This design was run with a modified .lib file in place of the original IHP SG13G2 PDK's. Gate delays, capacitances and power were changed (see the excerpt below), so these are not the results of the original IHP SG13G2. The PDK's .lef, .gds and wire RC files are unchanged.

### config.mk
export PLATFORM = ihp-sg13g2
export DESIGN_NAME = anita3_deadtime_generator
export DESIGN_NICKNAME = d
export VERILOG_FILES = /design/src/rtl/anita3_deadtime_generator.sv
export SDC_FILE = /design/constraint.sdc
export NUM_CORES = 1
export LEC_CHECK = 0
export CORE_MARGIN = 22
export CORE_UTILIZATION = 55
export CTS_BUF_LIST = sg13g2_buf_4 sg13g2_buf_8
export CTS_CLUSTER_DIAMETER = 80
export DETAILED_ROUTE_END_ITERATION = 10
export DONT_BUFFER_PORTS = 1
export LIB_FILES = /design/modified/sg13g2_stdcell_typ_1p20V_25C.lib
export PLACE_DENSITY_LB_ADDON = 0.25
export SETUP_SLACK_MARGIN = 0.15
export SLEW_MARGIN = 20
export SYNTH_ARGS = -nofsm -noshare
export SYNTH_HDL_FRONTEND = slang
export SYNTH_SLANG_ARGS = --single-unit
### constraint.sdc
create_clock -name clk250_i -period 3 [get_ports clk250_i]
set_clock_uncertainty 0.1 [all_clocks]
set_input_delay 0.3 -clock clk250_i [delete_from_list [all_inputs] [get_ports clk250_i]]
set_output_delay 0.3 -clock clk250_i [all_outputs]
set_load 0.01 [all_outputs]
### src/rtl/anita3_deadtime_generator.sv
// Deadtime level generator for the 250 MHz trigger domain: ring-ordered buffer occupancy,
// post-trigger holdoff, run disable and per-PPS lost-trigger count. Optional macro: DEADGEN_EXT_BUSY_EN.
module anita3_deadtime_generator #(
    parameter int NBUF    = 4,
    parameter int HOLDOFF = 16,
    parameter int LOSTW   = 16
) (
    input  logic                    clk250_i,
    input  logic                    rst_n_i,
    input  logic                    trig_i,
    input  logic                    clear_i,
    input  logic [$clog2(NBUF)-1:0] clear_buf_i,
    input  logic                    disable_i,
    input  logic                    pps_i,
`ifdef DEADGEN_EXT_BUSY_EN
    input  logic                    ext_busy_i,
`endif
    output logic                    dead_o,
    output logic [$clog2(NBUF)-1:0] wr_buf_o,
    output logic [NBUF-1:0]         occupied_o,
    output logic                    trig_accept_o,
    output logic [LOSTW-1:0]        lost_o
);

    localparam int PW  = $clog2(NBUF);
    localparam int HCW = (HOLDOFF > 1) ? $clog2(HOLDOFF) : 1;

    typedef enum logic [1:0] {
        ST_LIVE     = 2'd0,
        ST_HOLDOFF  = 2'd1,
        ST_FULL     = 2'd2,
        ST_DISABLED = 2'd3
    } state_t;

    state_t           state_q, state_d;
    logic [NBUF-1:0]  occupied_q, occupied_d;
    logic [PW-1:0]    wr_ptr_q, wr_ptr_d;
    logic [HCW-1:0]   hold_cnt_q, hold_cnt_d;
    logic [LOSTW-1:0] lost_cnt_q, lost_cnt_d;
    logic [LOSTW-1:0] lost_q, lost_d;
    logic             accept_q, accept_d;
    logic             dead_q, dead_d;
    logic             block_s;
    logic             lost_ev_s;

    // Leaving dead time: a disable beats a blocked ring, which beats going live.
    function automatic state_t exit_state(input logic blk, input logic next_occupied);
        state_t st;
        if (blk) begin
            st = ST_DISABLED;
        end else if (next_occupied) begin
            st = ST_FULL;
        end else begin
            st = ST_LIVE;
        end
        return st;
    endfunction

`ifdef DEADGEN_EXT_BUSY_EN
    assign block_s = disable_i | ext_busy_i;
`else
    assign block_s = disable_i;
`endif

    // Next-state, occupancy and holdoff counter.
    always_comb begin
        state_d    = state_q;
        occupied_d = occupied_q;
        wr_ptr_d   = wr_ptr_q;
        hold_cnt_d = hold_cnt_q;
        accept_d   = 1'b0;

        if (clear_i) begin
            occupied_d[clear_buf_i] = 1'b0;
        end else begin
            occupied_d = occupied_q;
        end

        case (state_q)
            ST_LIVE: begin
                if (trig_i && !block_s) begin
                    accept_d             = 1'b1;
                    // Applied after the clear so a stale clear of this index loses.
                    occupied_d[wr_ptr_q] = 1'b1;
                    wr_ptr_d             = wr_ptr_q + PW'(1);
                    if (HOLDOFF == 0) begin
                        hold_cnt_d = {HCW{1'b0}};
                        state_d    = exit_state(block_s, occupied_d[wr_ptr_d]);
                    end else begin
                        hold_cnt_d = HCW'(HOLDOFF - 1);
                        state_d    = ST_HOLDOFF;
                    end
                end else if (block_s) begin
                    state_d = ST_DISABLED;
                end else begin
                    state_d = ST_LIVE;
                end
            end
            ST_HOLDOFF: begin
                if (hold_cnt_q == {HCW{1'b0}}) begin
                    state_d = exit_state(block_s, occupied_q[wr_ptr_q]);
                end else begin
                    hold_cnt_d = hold_cnt_q - HCW'(1);
                    state_d    = ST_HOLDOFF;
                end
            end
            ST_FULL: begin
                // Only freeing the buffer at wr_ptr unblocks; the ring never skips.
                if (block_s) begin
                    state_d = ST_DISABLED;
                end else if (!occupied_q[wr_ptr_q]) begin
                    state_d = ST_LIVE;
                end else begin
                    state_d = ST_FULL;
                end
            end
            ST_DISABLED: begin
                if (!block_s) begin
                    state_d = occupied_q[wr_ptr_q] ? ST_FULL : ST_LIVE;
                end else begin
                    state_d = ST_DISABLED;
                end
            end
            default: begin
                state_d = ST_DISABLED;
            end
        endcase

        dead_d = (state_d != ST_LIVE);
    end

    assign lost_ev_s = trig_i & ~accept_d;

    // Lost-trigger counter with PPS snapshot; a coincident lost trigger starts the new second at 1.
    always_comb begin
        if (pps_i) begin
            lost_d     = lost_cnt_q;
            lost_cnt_d = lost_ev_s ? LOSTW'(1) : {LOSTW{1'b0}};
        end else begin
            lost_d = lost_q;
            if (lost_ev_s && (lost_cnt_q != {LOSTW{1'b1}})) begin
                lost_cnt_d = lost_cnt_q + LOSTW'(1);
            end else begin
                lost_cnt_d = lost_cnt_q;
            end
        end
    end

    // State and datapath registers.
    always_ff @(posedge clk250_i or negedge rst_n_i) begin
        if (!rst_n_i) begin
            state_q    <= ST_DISABLED;
            occupied_q <= {NBUF{1'b0}};
            wr_ptr_q   <= {PW{1'b0}};
            hold_cnt_q <= {HCW{1'b0}};
            lost_cnt_q <= {LOSTW{1'b0}};
            lost_q     <= {LOSTW{1'b0}};
            accept_q   <= 1'b0;
            dead_q     <= 1'b1;
        end else begin
            state_q    <= state_d;
            occupied_q <= occupied_d;
            wr_ptr_q   <= wr_ptr_d;
            hold_cnt_q <= hold_cnt_d;
            lost_cnt_q <= lost_cnt_d;
            lost_q     <= lost_d;
            accept_q   <= accept_d;
            dead_q     <= dead_d;
        end
    end

    assign dead_o        = dead_q;
    assign wr_buf_o      = wr_ptr_q;
    assign occupied_o    = occupied_q;
    assign trig_accept_o = accept_q;
    assign lost_o        = lost_q;

endmodule
### ihp-sg13g2_excerpts/config.mk
# From ihp-sg13g2/config.mk (excerpt)
# A value set with ?= is a default, which the design's own settings replace.
export DONT_USE_CELLS += \
sg13g2_lgcp_1 \
sg13g2_sighold \
sg13g2_slgcp_1 \
sg13g2_dfrbp_2
export IO_PLACER_V ?= Metal2
export IO_PLACER_H ?= Metal3
export MIN_ROUTING_LAYER    ?= Metal2
export MAX_ROUTING_LAYER    ?= Metal5
### ihp-sg13g2_excerpts/tech.lef
# From ihp-sg13g2/lef/sg13g2_tech.lef (excerpt)
LAYER Metal1
  TYPE ROUTING ;
  DIRECTION HORIZONTAL ;
  PITCH 0.42 ;
  WIDTH 0.16 ;
END Metal1
LAYER Metal2
  TYPE ROUTING ;
  DIRECTION VERTICAL ;
  PITCH 0.48 ;
  WIDTH 0.20 ;
END Metal2
LAYER Metal3
  TYPE ROUTING ;
  DIRECTION HORIZONTAL ;
  PITCH 0.42 ;
  WIDTH 0.20 ;
END Metal3
LAYER Metal4
  TYPE ROUTING ;
  DIRECTION VERTICAL ;
  PITCH 0.48 ;
  WIDTH 0.20 ;
END Metal4
LAYER Metal5
  TYPE ROUTING ;
  DIRECTION HORIZONTAL ;
  PITCH 0.42 ;
  WIDTH 0.20 ;
END Metal5
# From ihp-sg13g2/lef/sg13g2_stdcell.lef (excerpt)
SITE CoreSite
  CLASS CORE ;
  SIZE 0.48 BY 3.78 ;
END CoreSite
### ihp-sg13g2_excerpts/setRC.tcl
# From ihp-sg13g2/setRC.tcl (excerpt)
# Resistance in kohm and capacitance in pF, per um of wire. Final timing uses extracted values instead.
set_layer_rc -layer Metal2 -resistance 2.53519E-03 -capacitance 1.69121E-04
set_layer_rc -layer Metal3 -resistance 1.54329E-03 -capacitance 1.82832E-04
set_layer_rc -layer Metal4 -resistance 6.31424E-04 -capacitance 1.66454E-04
set_layer_rc -layer Metal5 -resistance 6.84051E-04 -capacitance 8.57431E-05
set_wire_rc -signal -resistance 2.07259E-03 -capacitance 1.73072E-04
set_wire_rc -clock -resistance 2.48603E-03 -capacitance 1.44812E-04
### ihp-sg13g2_excerpts/modified/cells.lib
/* modified .lib: these are not the original PDK's values */
/* Excerpt of the modified library that the flow read. Cells: for some kinds of gate, the type with
   the most instances after synthesis (run 1). Some cells of the worst setup path after synthesis
   (run 1) are included. Some of that path's arcs have their delay table, with only the index points
   near the path's slews and loads. Further tables are examples, with their first few index points
   only. Everything else is left out. */
/* /design/modified/sg13g2_stdcell_typ_1p20V_25C.lib (modified) */
library (sg13g2_stdcell_typ_1p20V_25C) {
  delay_model : table_lookup;
  capacitive_load_unit (1,pf);
  leakage_power_unit : "1pW";
  time_unit : "1ns";
  voltage_unit : "1V";
  nom_voltage : 1.2;
  power_lut_template (POWER_7x7ds1) {
    variable_1 : input_transition_time;
    variable_2 : total_output_net_capacitance;
  }
  lu_table_template (TIMING_DELAY_7x7ds1) {
    variable_1 : input_net_transition;
    variable_2 : total_output_net_capacitance;
  }
  power_lut_template (passive_POWER_7x1ds1) {
    variable_1 : input_transition_time;
  }
  cell (sg13g2_a21oi_1) {
    area : 9.072;
    cell_leakage_power : 92.7264;
    pin (Y) {
      direction : "output";
      function : "!((A1*A2)+B1)";
      max_capacitance : 0.3;
      timing () {
        related_pin : "A1";
        timing_sense : negative_unate;
        timing_type : combinational;
        cell_rise (TIMING_DELAY_7x7ds1) {
          index_1 ("0.0186, 0.0966, 0.174");
          index_2 ("0.001, 0.0234, 0.039");
          values ( \
            "0.0492557, 0.187638, 0.282173", \
            "0.0762802, 0.22172, 0.3167", \
            "0.0910734, 0.250375, 0.346563" \
          );
        }
      }
    }
    pin (A1) {
      direction : "input";
      capacitance : 0.00274267;
      rise_capacitance : 0.00271719;
      fall_capacitance : 0.00276815;
    }
    pin (A2) {
      direction : "input";
      capacitance : 0.00277504;
      rise_capacitance : 0.0028172;
      fall_capacitance : 0.00273288;
    }
    pin (B1) {
      direction : "input";
      capacitance : 0.00261924;
      rise_capacitance : 0.00268341;
      fall_capacitance : 0.00255509;
    }
  }
  cell (sg13g2_and2_1) {
    area : 9.072;
    cell_leakage_power : 97.7031;
    pin (X) {
      direction : "output";
      function : "(A*B)";
      max_capacitance : 0.3;
    }
    pin (A) {
      direction : "input";
      capacitance : 0.00195777;
      rise_capacitance : 0.00195916;
      fall_capacitance : 0.00195637;
    }
    pin (B) {
      direction : "input";
      capacitance : 0.00195281;
      rise_capacitance : 0.00199391;
      fall_capacitance : 0.00191171;
    }
  }
  cell (sg13g2_and3_1) {
    area : 12.7008;
    pin (X) {
      direction : "output";
      function : "(A*B*C)";
      max_capacitance : 0.3;
      timing () {
        related_pin : "C";
        timing_sense : positive_unate;
        timing_type : combinational;
        cell_fall (TIMING_DELAY_7x7ds1) {
          index_1 ("0.0186, 0.0966");
          index_2 ("0.001, 0.0234, 0.039");
          values ( \
            "0.0850235, 0.157204, 0.200695", \
            "0.132346, 0.20541, 0.24907" \
          );
        }
      }
    }
    pin (A) {
      direction : "input";
      capacitance : 0.0019525;
      rise_capacitance : 0.00194702;
      fall_capacitance : 0.00195798;
    }
    pin (B) {
      direction : "input";
      capacitance : 0.0019361;
      rise_capacitance : 0.00196853;
      fall_capacitance : 0.00190366;
    }
    pin (C) {
      direction : "input";
      capacitance : 0.00194231;
      rise_capacitance : 0.00198399;
      fall_capacitance : 0.00190063;
    }
  }
  cell (sg13g2_buf_1) {
    area : 7.2576;
    cell_leakage_power : 59.5712;
    pin (X) {
      direction : "output";
      function : "A";
      max_capacitance : 0.3;
      timing () {
        related_pin : "A";
        timing_sense : positive_unate;
        timing_type : combinational;
        cell_rise (TIMING_DELAY_7x7ds1) {
          index_1 ("0.0186, 0.0966");
          index_2 ("0.001, 0.0234, 0.039");
          values ( \
            "0.0705753, 0.163747, 0.225625", \
            "0.117824, 0.211904, 0.273882" \
          );
        }
      }
    }
    pin (A) {
      direction : "input";
      capacitance : 0.00203705;
      rise_capacitance : 0.00206346;
      fall_capacitance : 0.00201065;
    }
  }
  cell (sg13g2_dfrbpq_1) {
    area : 48.9888;
    cell_leakage_power : 336.941;
    pin (Q) {
      direction : "output";
      function : "IQ";
      max_capacitance : 0.3;
      timing () {
        related_pin : "CLK";
        timing_sense : non_unate;
        timing_type : rising_edge;
        cell_rise (TIMING_DELAY_7x7ds1) {
          index_1 ("0.0186, 0.0966, 0.174");
          index_2 ("0.001, 0.0234");
          values ( \
            "0.228216, 0.323472", \
            "0.283069, 0.379165", \
            "0.320546, 0.416465" \
          );
        }
      }
    }
    pin (CLK) {
      direction : "input";
      capacitance : 0.00240962;
      rise_capacitance : 0.00258333;
      fall_capacitance : 0.00220696;
      internal_power () {
        rise_power (passive_POWER_7x1ds1) {
          index_1 ("0.0186, 0.0966, 0.174");
          values ( \
            "0.00662808, 0.0063963, 0.00641214" \
          );
        }
      }
    }
    pin (D) {
      direction : "input";
      capacitance : 0.00123507;
      rise_capacitance : 0.00122629;
      fall_capacitance : 0.00124386;
    }
    pin (RESET_B) {
      direction : "input";
      capacitance : 0.00442539;
      rise_capacitance : 0.00443403;
      fall_capacitance : 0.00441819;
    }
    ff (IQ,IQN) {
      clear : "RESET_B'";
      clocked_on : "CLK";
      next_state : "D";
    }
  }
  cell (sg13g2_inv_1) {
    area : 5.4432;
    cell_leakage_power : 49.1425;
    pin (Y) {
      direction : "output";
      function : "!(A)";
      max_capacitance : 0.3;
      timing () {
        related_pin : "A";
        timing_sense : negative_unate;
        timing_type : combinational;
        cell_rise (TIMING_DELAY_7x7ds1) {
          index_1 ("0.0186, 0.0966");
          index_2 ("0.001, 0.0234, 0.039");
          values ( \
            "0.0222099, 0.0916887, 0.138388", \
            "0.0430201, 0.137569, 0.186129" \
          );
        }
      }
    }
    pin (A) {
      direction : "input";
      capacitance : 0.0029248;
      rise_capacitance : 0.00297758;
      fall_capacitance : 0.00287202;
    }
  }
  cell (sg13g2_mux2_1) {
    area : 18.144;
    cell_leakage_power : 221.705;
    pin (X) {
      direction : "output";
      function : "(!S*A0)+(S*A1)";
      max_capacitance : 0.3;
      timing () {
        related_pin : "A0";
        timing_sense : positive_unate;
        timing_type : combinational;
        cell_rise (TIMING_DELAY_7x7ds1) {
          index_1 ("0.0186, 0.0966");
          index_2 ("0.001, 0.0234");
          values ( \
            "0.135307, 0.256255", \
            "0.196129, 0.317647" \
          );
        }
      }
      internal_power () {
        related_pin : "S";
        rise_power (POWER_7x7ds1) {
          index_1 ("0.0186, 0.0966");
          index_2 ("0.001, 0.0234");
          values ( \
            "0.0061722, 0.00643101", \
            "0.00611009, 0.00635578" \
          );
        }
      }
    }
    pin (A0) {
      direction : "input";
      capacitance : 0.00316983;
      rise_capacitance : 0.00321823;
      fall_capacitance : 0.00312141;
    }
    pin (A1) {
      direction : "input";
      capacitance : 0.00328846;
      rise_capacitance : 0.00333667;
      fall_capacitance : 0.00324024;
    }
    pin (S) {
      direction : "input";
      capacitance : 0.00575735;
      rise_capacitance : 0.00581011;
      fall_capacitance : 0.00570459;
    }
  }
  cell (sg13g2_nand4_1) {
    area : 10.8864;
    cell_leakage_power : 59.5217;
    pin (Y) {
      direction : "output";
      function : "!(A*B*C*D)";
      max_capacitance : 0.3;
      timing () {
        related_pin : "B";
        timing_sense : negative_unate;
        timing_type : combinational;
        cell_fall (TIMING_DELAY_7x7ds1) {
          index_1 ("0.0186, 0.0966, 0.174, 0.3294");
          index_2 ("0.001, 0.0234");
          values ( \
            "0.0975758, 0.341401", \
            "0.133033, 0.385278", \
            "0.158284, 0.426885", \
            "0.19477, 0.502554" \
          );
        }
      }
    }
    pin (A) {
      direction : "input";
      capacitance : 0.00232553;
      rise_capacitance : 0.002351;
      fall_capacitance : 0.00230006;
    }
    pin (B) {
      direction : "input";
      capacitance : 0.00243838;
      rise_capacitance : 0.00251665;
      fall_capacitance : 0.00236009;
    }
    pin (C) {
      direction : "input";
      capacitance : 0.00245355;
      rise_capacitance : 0.00254212;
      fall_capacitance : 0.00236497;
    }
    pin (D) {
      direction : "input";
      capacitance : 0.00242947;
      rise_capacitance : 0.00252823;
      fall_capacitance : 0.00233071;
    }
  }
  cell (sg13g2_nor3_1) {
    area : 9.072;
    cell_leakage_power : 49.4437;
    pin (Y) {
      direction : "output";
      function : "!(A+B+C)";
      max_capacitance : 0.3;
      timing () {
        related_pin : "A";
        timing_sense : negative_unate;
        timing_type : combinational;
        cell_rise (TIMING_DELAY_7x7ds1) {
          index_1 ("0.0186, 0.0966");
          index_2 ("0.001, 0.0234, 0.039");
          values ( \
            "0.0898169, 0.322454, 0.482206", \
            "0.119738, 0.354491, 0.514744" \
          );
        }
      }
    }
    pin (A) {
      direction : "input";
      capacitance : 0.002469;
      rise_capacitance : 0.00243551;
      fall_capacitance : 0.00250249;
    }
    pin (B) {
      direction : "input";
      capacitance : 0.00247825;
      rise_capacitance : 0.00247037;
      fall_capacitance : 0.00248614;
    }
    pin (C) {
      direction : "input";
      capacitance : 0.00237698;
      rise_capacitance : 0.00244047;
      fall_capacitance : 0.0023135;
    }
  }
  cell (sg13g2_o21ai_1) {
    area : 9.072;
    cell_leakage_power : 97.5128;
    pin (Y) {
      direction : "output";
      function : "!((A1+A2)*B1)";
      max_capacitance : 0.3;
      timing () {
        related_pin : "A1";
        timing_sense : negative_unate;
        timing_type : combinational;
        cell_rise (TIMING_DELAY_7x7ds1) {
          index_1 ("0.0186, 0.0966, 0.174");
          index_2 ("0.001, 0.0234, 0.039");
          values ( \
            "0.090236, 0.301896, 0.446828", \
            "0.12872, 0.345643, 0.490957", \
            "0.153743, 0.383083, 0.528929" \
          );
        }
      }
      internal_power () {
        related_pin : "B1";
        rise_power (POWER_7x7ds1) {
          index_1 ("0.0186, 0.0966, 0.174");
          index_2 ("0.001, 0.0234");
          values ( \
            "0.00117378, 0.00152972", \
            "0.00106748, 0.00136613", \
            "0.00117025, 0.00126587" \
          );
        }
      }
    }
    pin (A1) {
      direction : "input";
      capacitance : 0.00394471;
      rise_capacitance : 0.00405309;
      fall_capacitance : 0.00383634;
    }
    pin (A2) {
      direction : "input";
      capacitance : 0.0039085;
      rise_capacitance : 0.00412722;
      fall_capacitance : 0.00368978;
    }
    pin (B1) {
      direction : "input";
      capacitance : 0.00375527;
      rise_capacitance : 0.00386056;
      fall_capacitance : 0.00364998;
    }
  }
  cell (sg13g2_or3_1) {
    area : 12.7008;
    pin (X) {
      direction : "output";
      function : "(A+B+C)";
      max_capacitance : 0.3;
      timing () {
        related_pin : "A";
        timing_sense : positive_unate;
        timing_type : combinational;
        cell_fall (TIMING_DELAY_7x7ds1) {
          index_1 ("0.174, 0.3294");
          index_2 ("0.001, 0.0234");
          values ( \
            "0.252146, 0.359704", \
            "0.291337, 0.40344" \
          );
        }
      }
    }
    pin (A) {
      direction : "input";
      capacitance : 0.00197161;
      rise_capacitance : 0.00197966;
      fall_capacitance : 0.00196358;
    }
    pin (B) {
      direction : "input";
      capacitance : 0.001921;
      rise_capacitance : 0.00194893;
      fall_capacitance : 0.00189307;
    }
    pin (C) {
      direction : "input";
      capacitance : 0.00182634;
      rise_capacitance : 0.00189954;
      fall_capacitance : 0.00175315;
    }
  }
  cell (sg13g2_or4_1) {
    area : 14.5152;
    cell_leakage_power : 90.5996;
    pin (X) {
      direction : "output";
      function : "(A+B+C+D)";
      max_capacitance : 0.3;
      timing () {
        related_pin : "B";
        timing_sense : positive_unate;
        timing_type : combinational;
        cell_fall (TIMING_DELAY_7x7ds1) {
          index_1 ("0.0186, 0.0966");
          index_2 ("0.001, 0.0234");
          values ( \
            "0.255668, 0.378244", \
            "0.29307, 0.415867" \
          );
        }
      }
    }
    pin (A) {
      direction : "input";
      capacitance : 0.00196677;
      rise_capacitance : 0.00197678;
      fall_capacitance : 0.00195676;
    }
    pin (B) {
      direction : "input";
      capacitance : 0.00189783;
      rise_capacitance : 0.00192451;
      fall_capacitance : 0.00187117;
    }
    pin (C) {
      direction : "input";
      capacitance : 0.00187294;
      rise_capacitance : 0.00191168;
      fall_capacitance : 0.0018342;
    }
    pin (D) {
      direction : "input";
      capacitance : 0.00181054;
      rise_capacitance : 0.00188979;
      fall_capacitance : 0.00173129;
    }
  }
  cell (sg13g2_xnor2_1) {
    area : 14.5152;
    cell_leakage_power : 118.808;
    pin (Y) {
      direction : "output";
      function : "!(A^B)";
      max_capacitance : 0.3;
      timing () {
        related_pin : "A";
        timing_sense : non_unate;
        timing_type : combinational;
        cell_rise (TIMING_DELAY_7x7ds1) {
          index_1 ("0.0186, 0.0966, 0.174");
          index_2 ("0.001, 0.0234");
          values ( \
            "0.069083, 0.236747", \
            "0.104061, 0.2776", \
            "0.12579, 0.312886" \
          );
        }
      }
    }
    pin (A) {
      direction : "input";
      capacitance : 0.00550935;
      rise_capacitance : 0.00554188;
      fall_capacitance : 0.00547683;
    }
    pin (B) {
      direction : "input";
      capacitance : 0.00498654;
      rise_capacitance : 0.00500742;
      fall_capacitance : 0.00496567;
    }
  }
}
The following results are with the modified .lib, not the original.
== Use of the excerpt's cells after synthesis (run 1) ==
{| class="wikitable"
|+ Instances and area
! cell !! number !! area of all instances (um2)
|-
| dfrbpq_1 || 46 || 2253.5
|-
| mux2_1 || 18 || 326.6
|-
| o21ai_1 || 16 || 145.2
|-
| a21oi_1 || 15 || 136.1
|-
| nor3_1 || 12 || 108.9
|-
| inv_1 || 12 || 65.3
|-
| nand4_1 || 8 || 87.1
|-
| and2_1 || 7 || 63.5
|-
| buf_1 || 4 || 29.0
|-
| or4_1 || 2 || 29.0
|-
| xnor2_1 || 2 || 29.0
|-
| and3_1 || 2 || 25.4
|-
| or3_1 || 1 || 12.7
|-
| types not in the excerpt (18) || 63 || 673.1
|-
| total || 208 || 3984.4
|}

== Slew, load and delay along the worst setup path after synthesis (run 1) ==
OpenSTA, ideal clock, no wires.

* Path kind: reg2reg
* Launch clock arrival: 0.0000 ns

{| class="wikitable"
|+ Arc by arc
! cell !! arc !! transitions !! input transition (ns) !! fanout !! load capacitance (pF) !! arc delay (ns)
|-
| dfrbpq_1 || CLK->Q || rise->rise || 0.0000 || 8 || 0.0190 || 0.2917
|-
| nand4_1 || B->Y || rise->fall || 0.1262 || 4 || 0.0094 || 0.2401
|-
| or3_1 || A->X || fall->fall || 0.2021 || 3 || 0.0081 || 0.2937
|-
| or4_1 || B->X || fall->fall || 0.0754 || 1 || 0.0019 || 0.2878
|-
| and3_1 || C->X || fall->fall || 0.0550 || 1 || 0.0012 || 0.1079
|}

* Arrival time: 1.2213 ns
* Required time: 2.7268 ns
* Setup slack: 1.5055 ns

The following results are with the modified .lib, not the original.
==> run metrics, run 1 <==
tapcells inserted 0; most frequent cells in the layout 46 x dfrbpq_1, 18 x mux2_1, 16 x o21ai_1; DRC 0; Crit path max-delay family simple AND/OR/NAND/NOR gates; Slew Limit Headroom 78.31%; setup_tns 0 ns; nets 230; Initial Util 56.39%; Vias 1575; dpl cells 201; Syn Inst Count 208; core area 7065 sq um; worst-path fanout max 8; ys flop type dfrbpq_1; wire per inst 29.93 um; dominant cells by area after synthesis dfrbpq_1 57%, mux2_1 8.2%, o21ai_1 3.6%; status finished with violations; grt total ovfl 0; worst slew pin tran 0.5437 ns; Setup violations, final 0; initial antenna violation count 0; Netlist cell types 31; RSZ-0062 raised after global routing no; first-pass GRT wire length 9871 um; NetSw 287.0 uW; clock net sink count 46; Syn. warnings 1; die span in x 129.1 um; height of the die 129.1 um; fillers 357; Antenna Nets Post-Route 0; Setup Crit Path Kind register to register; violated checks max-fanout violations; FF+latch count, synth 46; Seq/Total Area, Yosys 56.56%; Fmax achieved 571.6 MHz; crit path buf inv count 1; layout cell share with drive strength beyond 1 5.856%; Yosys top cell by area dfrbpq_1; max-fanout violation count 2; leakage 107.4 nW; PwrDens 237.9 nW/um^2; Worst Hold Class input port to register; number of port buffers 0; Post-CTS Setup Bufs 0; area grow syn2layout 5.328%; power share of the combinational group 15.7%; dpl hpwl 4287 um; fin. max-slew vios 0; Post-Syn Area 3984 sq um; CP startpoint kind register; share of the synthesized area in the top cell type 56.56%; CP endpoint kind register; CP arrival 1.79 ns; max cap viols 0; die area 16670 sq um; Max VDD drop 1.699 mV; CP max stage cell nand3b_1; # H-tree levels 3; fin crit period 1.749 ns; Num CTS Buffers 9; syn_area_per_cell 19.16 sq um; Detailed Route Iter0 Violations 60; vias in the first global route 1602; total track usage 5.452%; vias per cell 7.095; Syn Nets 216; root buffer cell buf_4; Placer Congestion 0.4796; I/O pins 32; Sequential Power Share 65.2%; clock transition at the registers of the reported paths 0.06 ns; Clock Path Buffers 2; commonest non-fill, non-tap cell in the layout dfrbpq_1; Cell Int Power 711.4 uW; Crit path required time 3.04 ns; switching power share of the total 28.75%; First-pass DRT Iterations 4; hold buffers post-CTS 2; antenna cells 0; Layout Cells excl Fill 222; Core Rows 22; DRT Wirelength 6644 um; final hold violation count 0; crit path cell chain nand3b_1 > and3_1 > buf_1 > and2_1 > a221oi_1; largest net degree at the start of global routing 47; clock share of power 19.2%; CTS tree built; part of the cycle the worst path needs 58.31%; PostCTS Resize Cnt 0; slowest stage delay, CP 0.41 ns; worst skew pair latency 0.34 ns
-- power groups by stage --
stage	combinational [mW]	sequential [mW]	clock, mW
final	0.157	0.651	0.191
after global routing	0.183	0.661	0.219
after CTS	0.146	0.652	0.199
after detailed placement	0.142	0.661	0
after global placement	0.133	0.655	0
after floorplan	0.122	0.638	0
-- cells in the mapped netlist, types with 4 or more instances --
cell type and number:
nor2b_1 7, nand3_1 7, and2_1 7, nand2_1 8, nor2_1 11, o21ai_1 16, nand4_1 8, nand2b_1 7
mux2_1 18, nor3_1 12, a21oi_1 15, dfrbpq_1 46, inv_1 12, buf_1 4, a221oi_1 4
-- area by class of cell --
type / count / area [sq um] / share of cell area (%)
Sequential cell: 46 / 2253 / 53.70
Clock buffer: 9 / 130.6 / 3.113
Inverter: 12 / 65.32 / 1.556
Multi-Input combinational cell: 142 / 1575 / 37.53
Timing Repair Buffer: 11 / 161.5 / 3.848
Clock inverter: 2 / 10.89 / 0.2594
-- sequential cells by signal, summed over array words and instances (netlist names) --
name / flops
lost_o: 16
trig_accept_o: 1
wr_buf_o: 2
hold_cnt_q: 4
occupied_o: 4
dead_o: 1
state_q: 2
lost_cnt_q: 16
-- final timing paths --
check	start	end	slack [ns]	cells after the start
min in group asynchronous	rst_n_i	hold_cnt_q[2]	0.61	1
max in group asynchronous	rst_n_i	lost_cnt_q[13]	1.67	1
min reg2reg	lost_cnt_q[11]	lost_cnt_q[11]	0.36	2
max	state_q[1]	lost_cnt_q[13]	1.25	5
min	trig_i	dead_o	0.04	2
max reg2reg	state_q[1]	lost_cnt_q[13]	1.25	5
-- cells by family (layout without fill, tap and decap cells) --
group | after synthesis | after routing | synth area share, %
buffers and inverters | 20 | 34 | 3.916
DFF | 46 | 46 | 56.56
xor gates and xnor gates | 2 | 2 | 0.7286
AOI/OAI and AO/OA | 38 | 38 | 9.425
and+or+nand+nor | 82 | 82 | 19.72
muxes | 20 | 20 | 9.654
-- layer usage --
layer   vias to the layer above  global-route usage, %  wire length, um
Metal4                        0                      0              212
Metal3                       46                  9.111             3158
Metal1                      810                      -                -
Metal5                        -                      0                0
Metal2                      719                  13.19             3274
-- stage by stage --
stage	hold WS, ns	setup WS [ns]	area (sq um)	power, mW	util [%]
2_1_floorplan	0.2693	1.506	3984	0.7599	-
3_3_place_gp	0.2754	1.366	3901	0.7879	55.21
3_5_place_dp	0.2747	1.302	3901	0.8028	55.21
4_1_cts	0.009504	1.268	4075	0.9971	57.68
5_1_grt	0.02148	1.120	4197	1.063	59.40
6_report	0.03640	1.251	4197	0.9985	59.40
No activity file was read; power rests on OpenSTA's default activity.
==> inputs of run 2 (changes only) <==
==> constraint.sdc (replaced) <==
create_clock -name clk250_i -period 1.84 [get_ports clk250_i]
set_clock_uncertainty 0.1 [all_clocks]
set_input_delay 0.184 -clock clk250_i [delete_from_list [all_inputs] [get_ports clk250_i]]
set_output_delay 0.184 -clock clk250_i [all_outputs]
set_load 0.01 [all_outputs]
The following results are with the modified .lib, not the original.
==> run 2 against run 1 <==
Compared with the run above:
- the flow still finishes with violations (max-fanout violations)
- cell count rose by 9.9%
- setup slack got worse by 1.1 ns
- register-to-register slack got worse by 1.1 ns
- fmax rose by 3.1%
- global-route usage rose by 0.28 points
- die area did not move
- first-iteration DRC count rose by 18%
- total power rose by 64%
- worst hold slack got worse by 0.016 ns
- sequential share of layout area fell by 3.7 points
- flip-flop and latch count did not move
- core utilization rose by 4.8 points
- critical path type unchanged
- largest power group unchanged
==> run metrics, run 2 (synthesized netlist as in run 1, its figures left out) <==
FF-to-FF End lost_cnt_q[10]; Initial Util 56.39%; vias in the first global route 1616; clock transition at the registers of the reported paths 0.06 ns; max cap viols 0; largest net degree at the start of global routing 47; # H-tree levels 3; grt total ovfl 0; clock net sink count 46; Vias 1718; CP max stage cell dfrbpq_2; area grow syn2layout 13.75%; Slew Limit Headroom 84.96%; First-pass DRT Iterations 4; wire per inst 28.74 um; CP arrival 1.77 ns; Clock Path Buffers 2; Max VDD drop 2.408 mV; PwrDens 360.4 nW/um^2; Core Rows 22; RSZ-0062 raised after global routing yes; CP startpoint kind register; hold depth 3; crit path cell chain nand4_1 > buf_2 > or3_1 > or4_1 > and3_1; DRT Wirelength 7013 um; layout cell share with drive strength beyond 1 11.48%; Hold Crit Start pps_i; Layout Cells excl Fill 244; slowest stage delay, CP 0.35 ns; Setup Crit Path Kind register to register; leakage 100.4 nW; Worst Hold Class input port to register; Crit path max-delay family simple AND/OR/NAND/NOR gates; fillers 332; hold endpoint lost_cnt_q[1]; final hold violation count 0; fin crit period 1.697 ns; reg2reg setup slack 0.14 ns; initial antenna violation count 0; total track usage 5.728%; I/O pins 32; max-fanout violation count 1; root buffer cell buf_4; Crit path required time 1.91 ns; antenna cells 0; dpl hpwl 4324 um; Placer Congestion 0.4790; height of the die 129.1 um; nets 252; tapcells inserted 0; DRC 0; Detailed Route Iter0 Violations 71; Antenna Nets Post-Route 0; core area 7065 sq um; violated checks max-fanout violations; setup_tns 0 ns; worst-path fanout max 8; FF-to-FF path depth 5; most frequent cells in the layout 39 x dfrbpq_1, 20 x dlygate4sd3_1, 18 x mux2_1; dpl cells 201; commonest non-fill, non-tap cell in the layout dfrbpq_1; status finished with violations; part of the cycle the worst path needs 92.22%; Num CTS Buffers 9; fin. max-slew vios 0; Setup violations, final 0; crit path buf inv count 1; worst skew pair latency 0.33 ns; CP endpoint kind register; worst slew pin tran 0.3771 ns; Fmax achieved 589.3 MHz; vias per cell 7.041; die span in x 129.1 um; Reg2Reg Launch Point lost_cnt_q[1]; CTS tree built; first-pass GRT wire length 10420 um; number of port buffers 0; Worst setup startpoint lost_cnt_q[1]; die area 16670 sq um
==> run 2: cell types whose count changed in the layout (fill, tap and decap cells not counted), moves of 2 or more <==
cell	previous run	this run
dlygate4sd3_1	9	20
buf_1	2	10
dfrbpq_1	46	39
dfrbpq_2	0	7
buf_2	0	2
nor3_1	12	10
nor3_2	2	4
==> run 2: per-layer routing <==
layer	global-route usage [%]	share of wire, %	routed length (um)
Metal3	9.396	46	3244
Metal2	13.98	48	3391
Metal4	0.1165	5.4	377
Metal5	0	0	0
==> run 2: stage by stage <==
step / hold WS, ns / util [%] / power, mW / area (sq um) / setup slack [ns]
6_report: 0.02052 / 64.15 / 1.634 / 4532 / 0.1432
2_1_floorplan: 0.1533 / - / 1.239 / 3984 / 0.3455
5_1_grt: 0.006003 / 64.15 / 1.744 / 4532 / 0.09116
4_1_cts: -0.1142 / 60.43 / 1.622 / 4269 / 0.1503
3_5_place_dp: 0.1567 / 55.21 / 1.303 / 3901 / 0.1456
3_3_place_gp: 0.1567 / 55.21 / 1.287 / 3901 / 0.2335
==> run 2: what timing repair did <==
item	in CTS	in global routing
endpoints found under the setup margin	3	13
setup buffers	3	7
hold endpoints to repair	71	47
hold buffers	12	9
resized for setup	2	11
pin swaps	2	8
==> run 2: area by class of cell <==
type | count | area [sq um] | area share, %
clock buffer | 9 | 130.6 | 2.882
clock inverter | 2 | 10.89 | 0.2402
sequential | 46 | 2266 | 50.00
multi-input combinational | 142 | 1597 | 35.23
inverter | 12 | 65.32 | 1.441
timing repair buffer | 33 | 462.7 | 10.21
==> run 2: worst max path at each step <==
stage	to	slack [ns]	cells past startpoint
3_5_place_dp	lost_cnt_q[1]	0.15	4
4_1_cts	lost_cnt_q[15]	0.15	5
5_1_grt	lost_cnt_q[1]	0.09	6
2_1_floorplan	lost_cnt_q[10]	0.35	4
3_3_place_gp	lost_cnt_q[7]	0.23	4
6_report	lost_cnt_q[10]	0.14	5
==> run 2: power by group <==
group / internal, mW / total, mW / switching, mW
Combinational: 0.122 / 0.268 / 0.146
Clock: 0.110 / 0.301 / 0.191
Sequential: 0.941 / 1.06 / 0.124
==> run 2: worst min-delay path, delay by kind of cell <==
family	cells	cell delay [ns]
AND/OR/NAND/NOR	3	0.21
==> inputs of run 3 (changes only) <==
==> constraint.sdc (replaced) <==
create_clock -name clk250_i -period 1.85 [get_ports clk250_i]
set_clock_uncertainty 0.1 [all_clocks]
set_input_delay 0.185 -clock clk250_i [delete_from_list [all_inputs] [get_ports clk250_i]]
set_output_delay 0.185 -clock clk250_i [all_outputs]
set_load 0.01 [all_outputs]
The following results are with the modified .lib, not the original.
==> run 3 against run 2 <==
Compared with the run above:
- the flow still finishes with violations (max-fanout violations)
- worst hold slack got worse by 0.018 ns
- setup slack improved by 0.021 ns
- critical path depth fell by 1
- register-to-register slack improved by 0.02 ns
- critical endpoint is now lost_cnt_q[1]
==> run metrics, run 3 (synthesized netlist as in run 1, its figures left out) <==
first-pass GRT wire length 10480 um; setup ws final 0.1646 ns; violated checks max-fanout violations; DRT Wirelength 7028 um; dpl cells 201; largest net degree at the start of global routing 47; Sequential Power Share 64.7%; worst-path fanout max 5; Max VDD drop 3.123 mV; vias in the first global route 1610; Worst Hold Class input port to register; Fmax achieved 593.3 MHz; PwrDens 371.5 nW/um^2; nets 243; Placer Congestion 0.4790; First-pass DRT Iterations 4; final hold violation count 0; max cap viols 0; setup_tns 0 ns; worst skew pair latency 0.34 ns; Antenna Nets Post-Route 0; Vias 1686; NetSw 467.1 uW; number of port buffers 0; worst slew pin tran 0.3967 ns; CP endpoint kind register; die span in x 129.1 um; area grow syn2layout 10.06%; Slew Limit Headroom 84.18%; dpl hpwl 4343 um; fin. max-slew vios 0; RSZ-0062 raised after global routing yes; Setup Crit Path Kind register to register; max-fanout violation count 1; clock share of power 18.6%; antenna cells 0; part of the cycle the worst path needs 91.10%; most frequent cells in the layout 44 x dfrbpq_1, 18 x mux2_1, 16 x o21ai_1; Post-Place Cell Area 3901 sq um; wire per inst 29.91 um; grt total ovfl 0; # H-tree levels 3; core area 7065 sq um; DRC 0; CP startpoint kind register; Detailed Route Iter0 Violations 77; clock net sink count 46; layout cell share with drive strength beyond 1 9.362%; height of the die 129.1 um; Crit path required time 1.91 ns; Initial Util 56.39%; Core Rows 22; Num CTS Buffers 9; Setup violations, final 0; vias per cell 7.174; I/O pins 32; root buffer cell buf_4; Place WS 0.1709 ns; leakage 103.7 nW; Layout Cells excl Fill 235; power share of the combinational group 16.6%; initial antenna violation count 0; CTS tree built; Clock Path Buffers 2; die area 16670 sq um; commonest non-fill, non-tap cell in the layout dfrbpq_1; switching power share of the total 28.67%; tapcells inserted 0; CP arrival 1.74 ns; fin crit period 1.685 ns; Cell Int Power 1.162 mW; clock transition at the registers of the reported paths 0.07 ns; total track usage 5.853%; post-route cell area 4385 sq um; status finished with violations
[run 3: cell types whose count changed in the layout (fill, tap and decap cells not counted), sizes merged]
cell / previous run / this run
dlygate4sd3: 20 / 13
buf: 22 / 20
[run 3: layout make-up]
class                   instances  area [sq um]
inverters                      12         65.32
clock inverters                 2         10.89
multi-input cells             142          1586
flip-flops and latches         46          2257
repair buffers                 24         335.7
fillers                       347          2680
clock buffers                   9         130.6
[run 3: metrics by stage]
stage                     hold WS, ns  total power [mW]  util, %
after global placement         0.1577             1.280    55.21
after global routing         0.003683             1.732    62.07
after floorplan                0.1543             1.232        -
final                        0.003002             1.629    62.07
after detailed placement       0.1575             1.297    55.21
after CTS                    -0.09636             1.621    60.02
[run 3: worst max-delay path, stage by stage (launching register included)]
cell	delay, ns
dfrbpq_1	0.36
nand4_1	0.32
nor2_1	0.38
nand4_1	0.25
nand3_1	0.11
[run 3: per-layer routing]
layer	GRT usage (%)	routed length (um)
Metal2	13.89	3299
Metal4	0.3494	394
Metal3	9.724	3334
Metal5	0	0
[run 3: power groups by stage]
stage | registers (mW) | logic [mW] | clock network [mW]
3_5_place_dp | 1.07 | 0.224 | 0
5_1_grt | 1.07 | 0.305 | 0.353
4_1_cts | 1.06 | 0.253 | 0.312
6_report | 1.05 | 0.271 | 0.304
2_1_floorplan | 1.03 | 0.198 | 0
3_3_place_gp | 1.06 | 0.217 | 0
[run 3: worst paths after layout]
kind                                start              to  slack (ns)  cells past startpoint
hold reg to reg            lost_cnt_q[11]  lost_cnt_q[11]        0.35                      2
hold / removal                      pps_i   lost_cnt_q[1]       0.003                      3
max in group asynchronous         rst_n_i      lost_o[14]        1.53                      1
setup / recovery           lost_cnt_q[15]   lost_cnt_q[1]        0.16                      4
min in group asynchronous         rst_n_i   lost_cnt_q[1]        0.07                      1
setup reg to reg           lost_cnt_q[15]   lost_cnt_q[1]        0.16                      4
[run 3: repair_timing]
action / CTS / global route
resized for setup: 1 / 5
endpoints found under the setup margin: 3 / 12
endpoints found under the hold margin: 62 / 47
pin swaps: 0 / 8
setup buffers: 0 / 8
hold buffers: 12 / 2
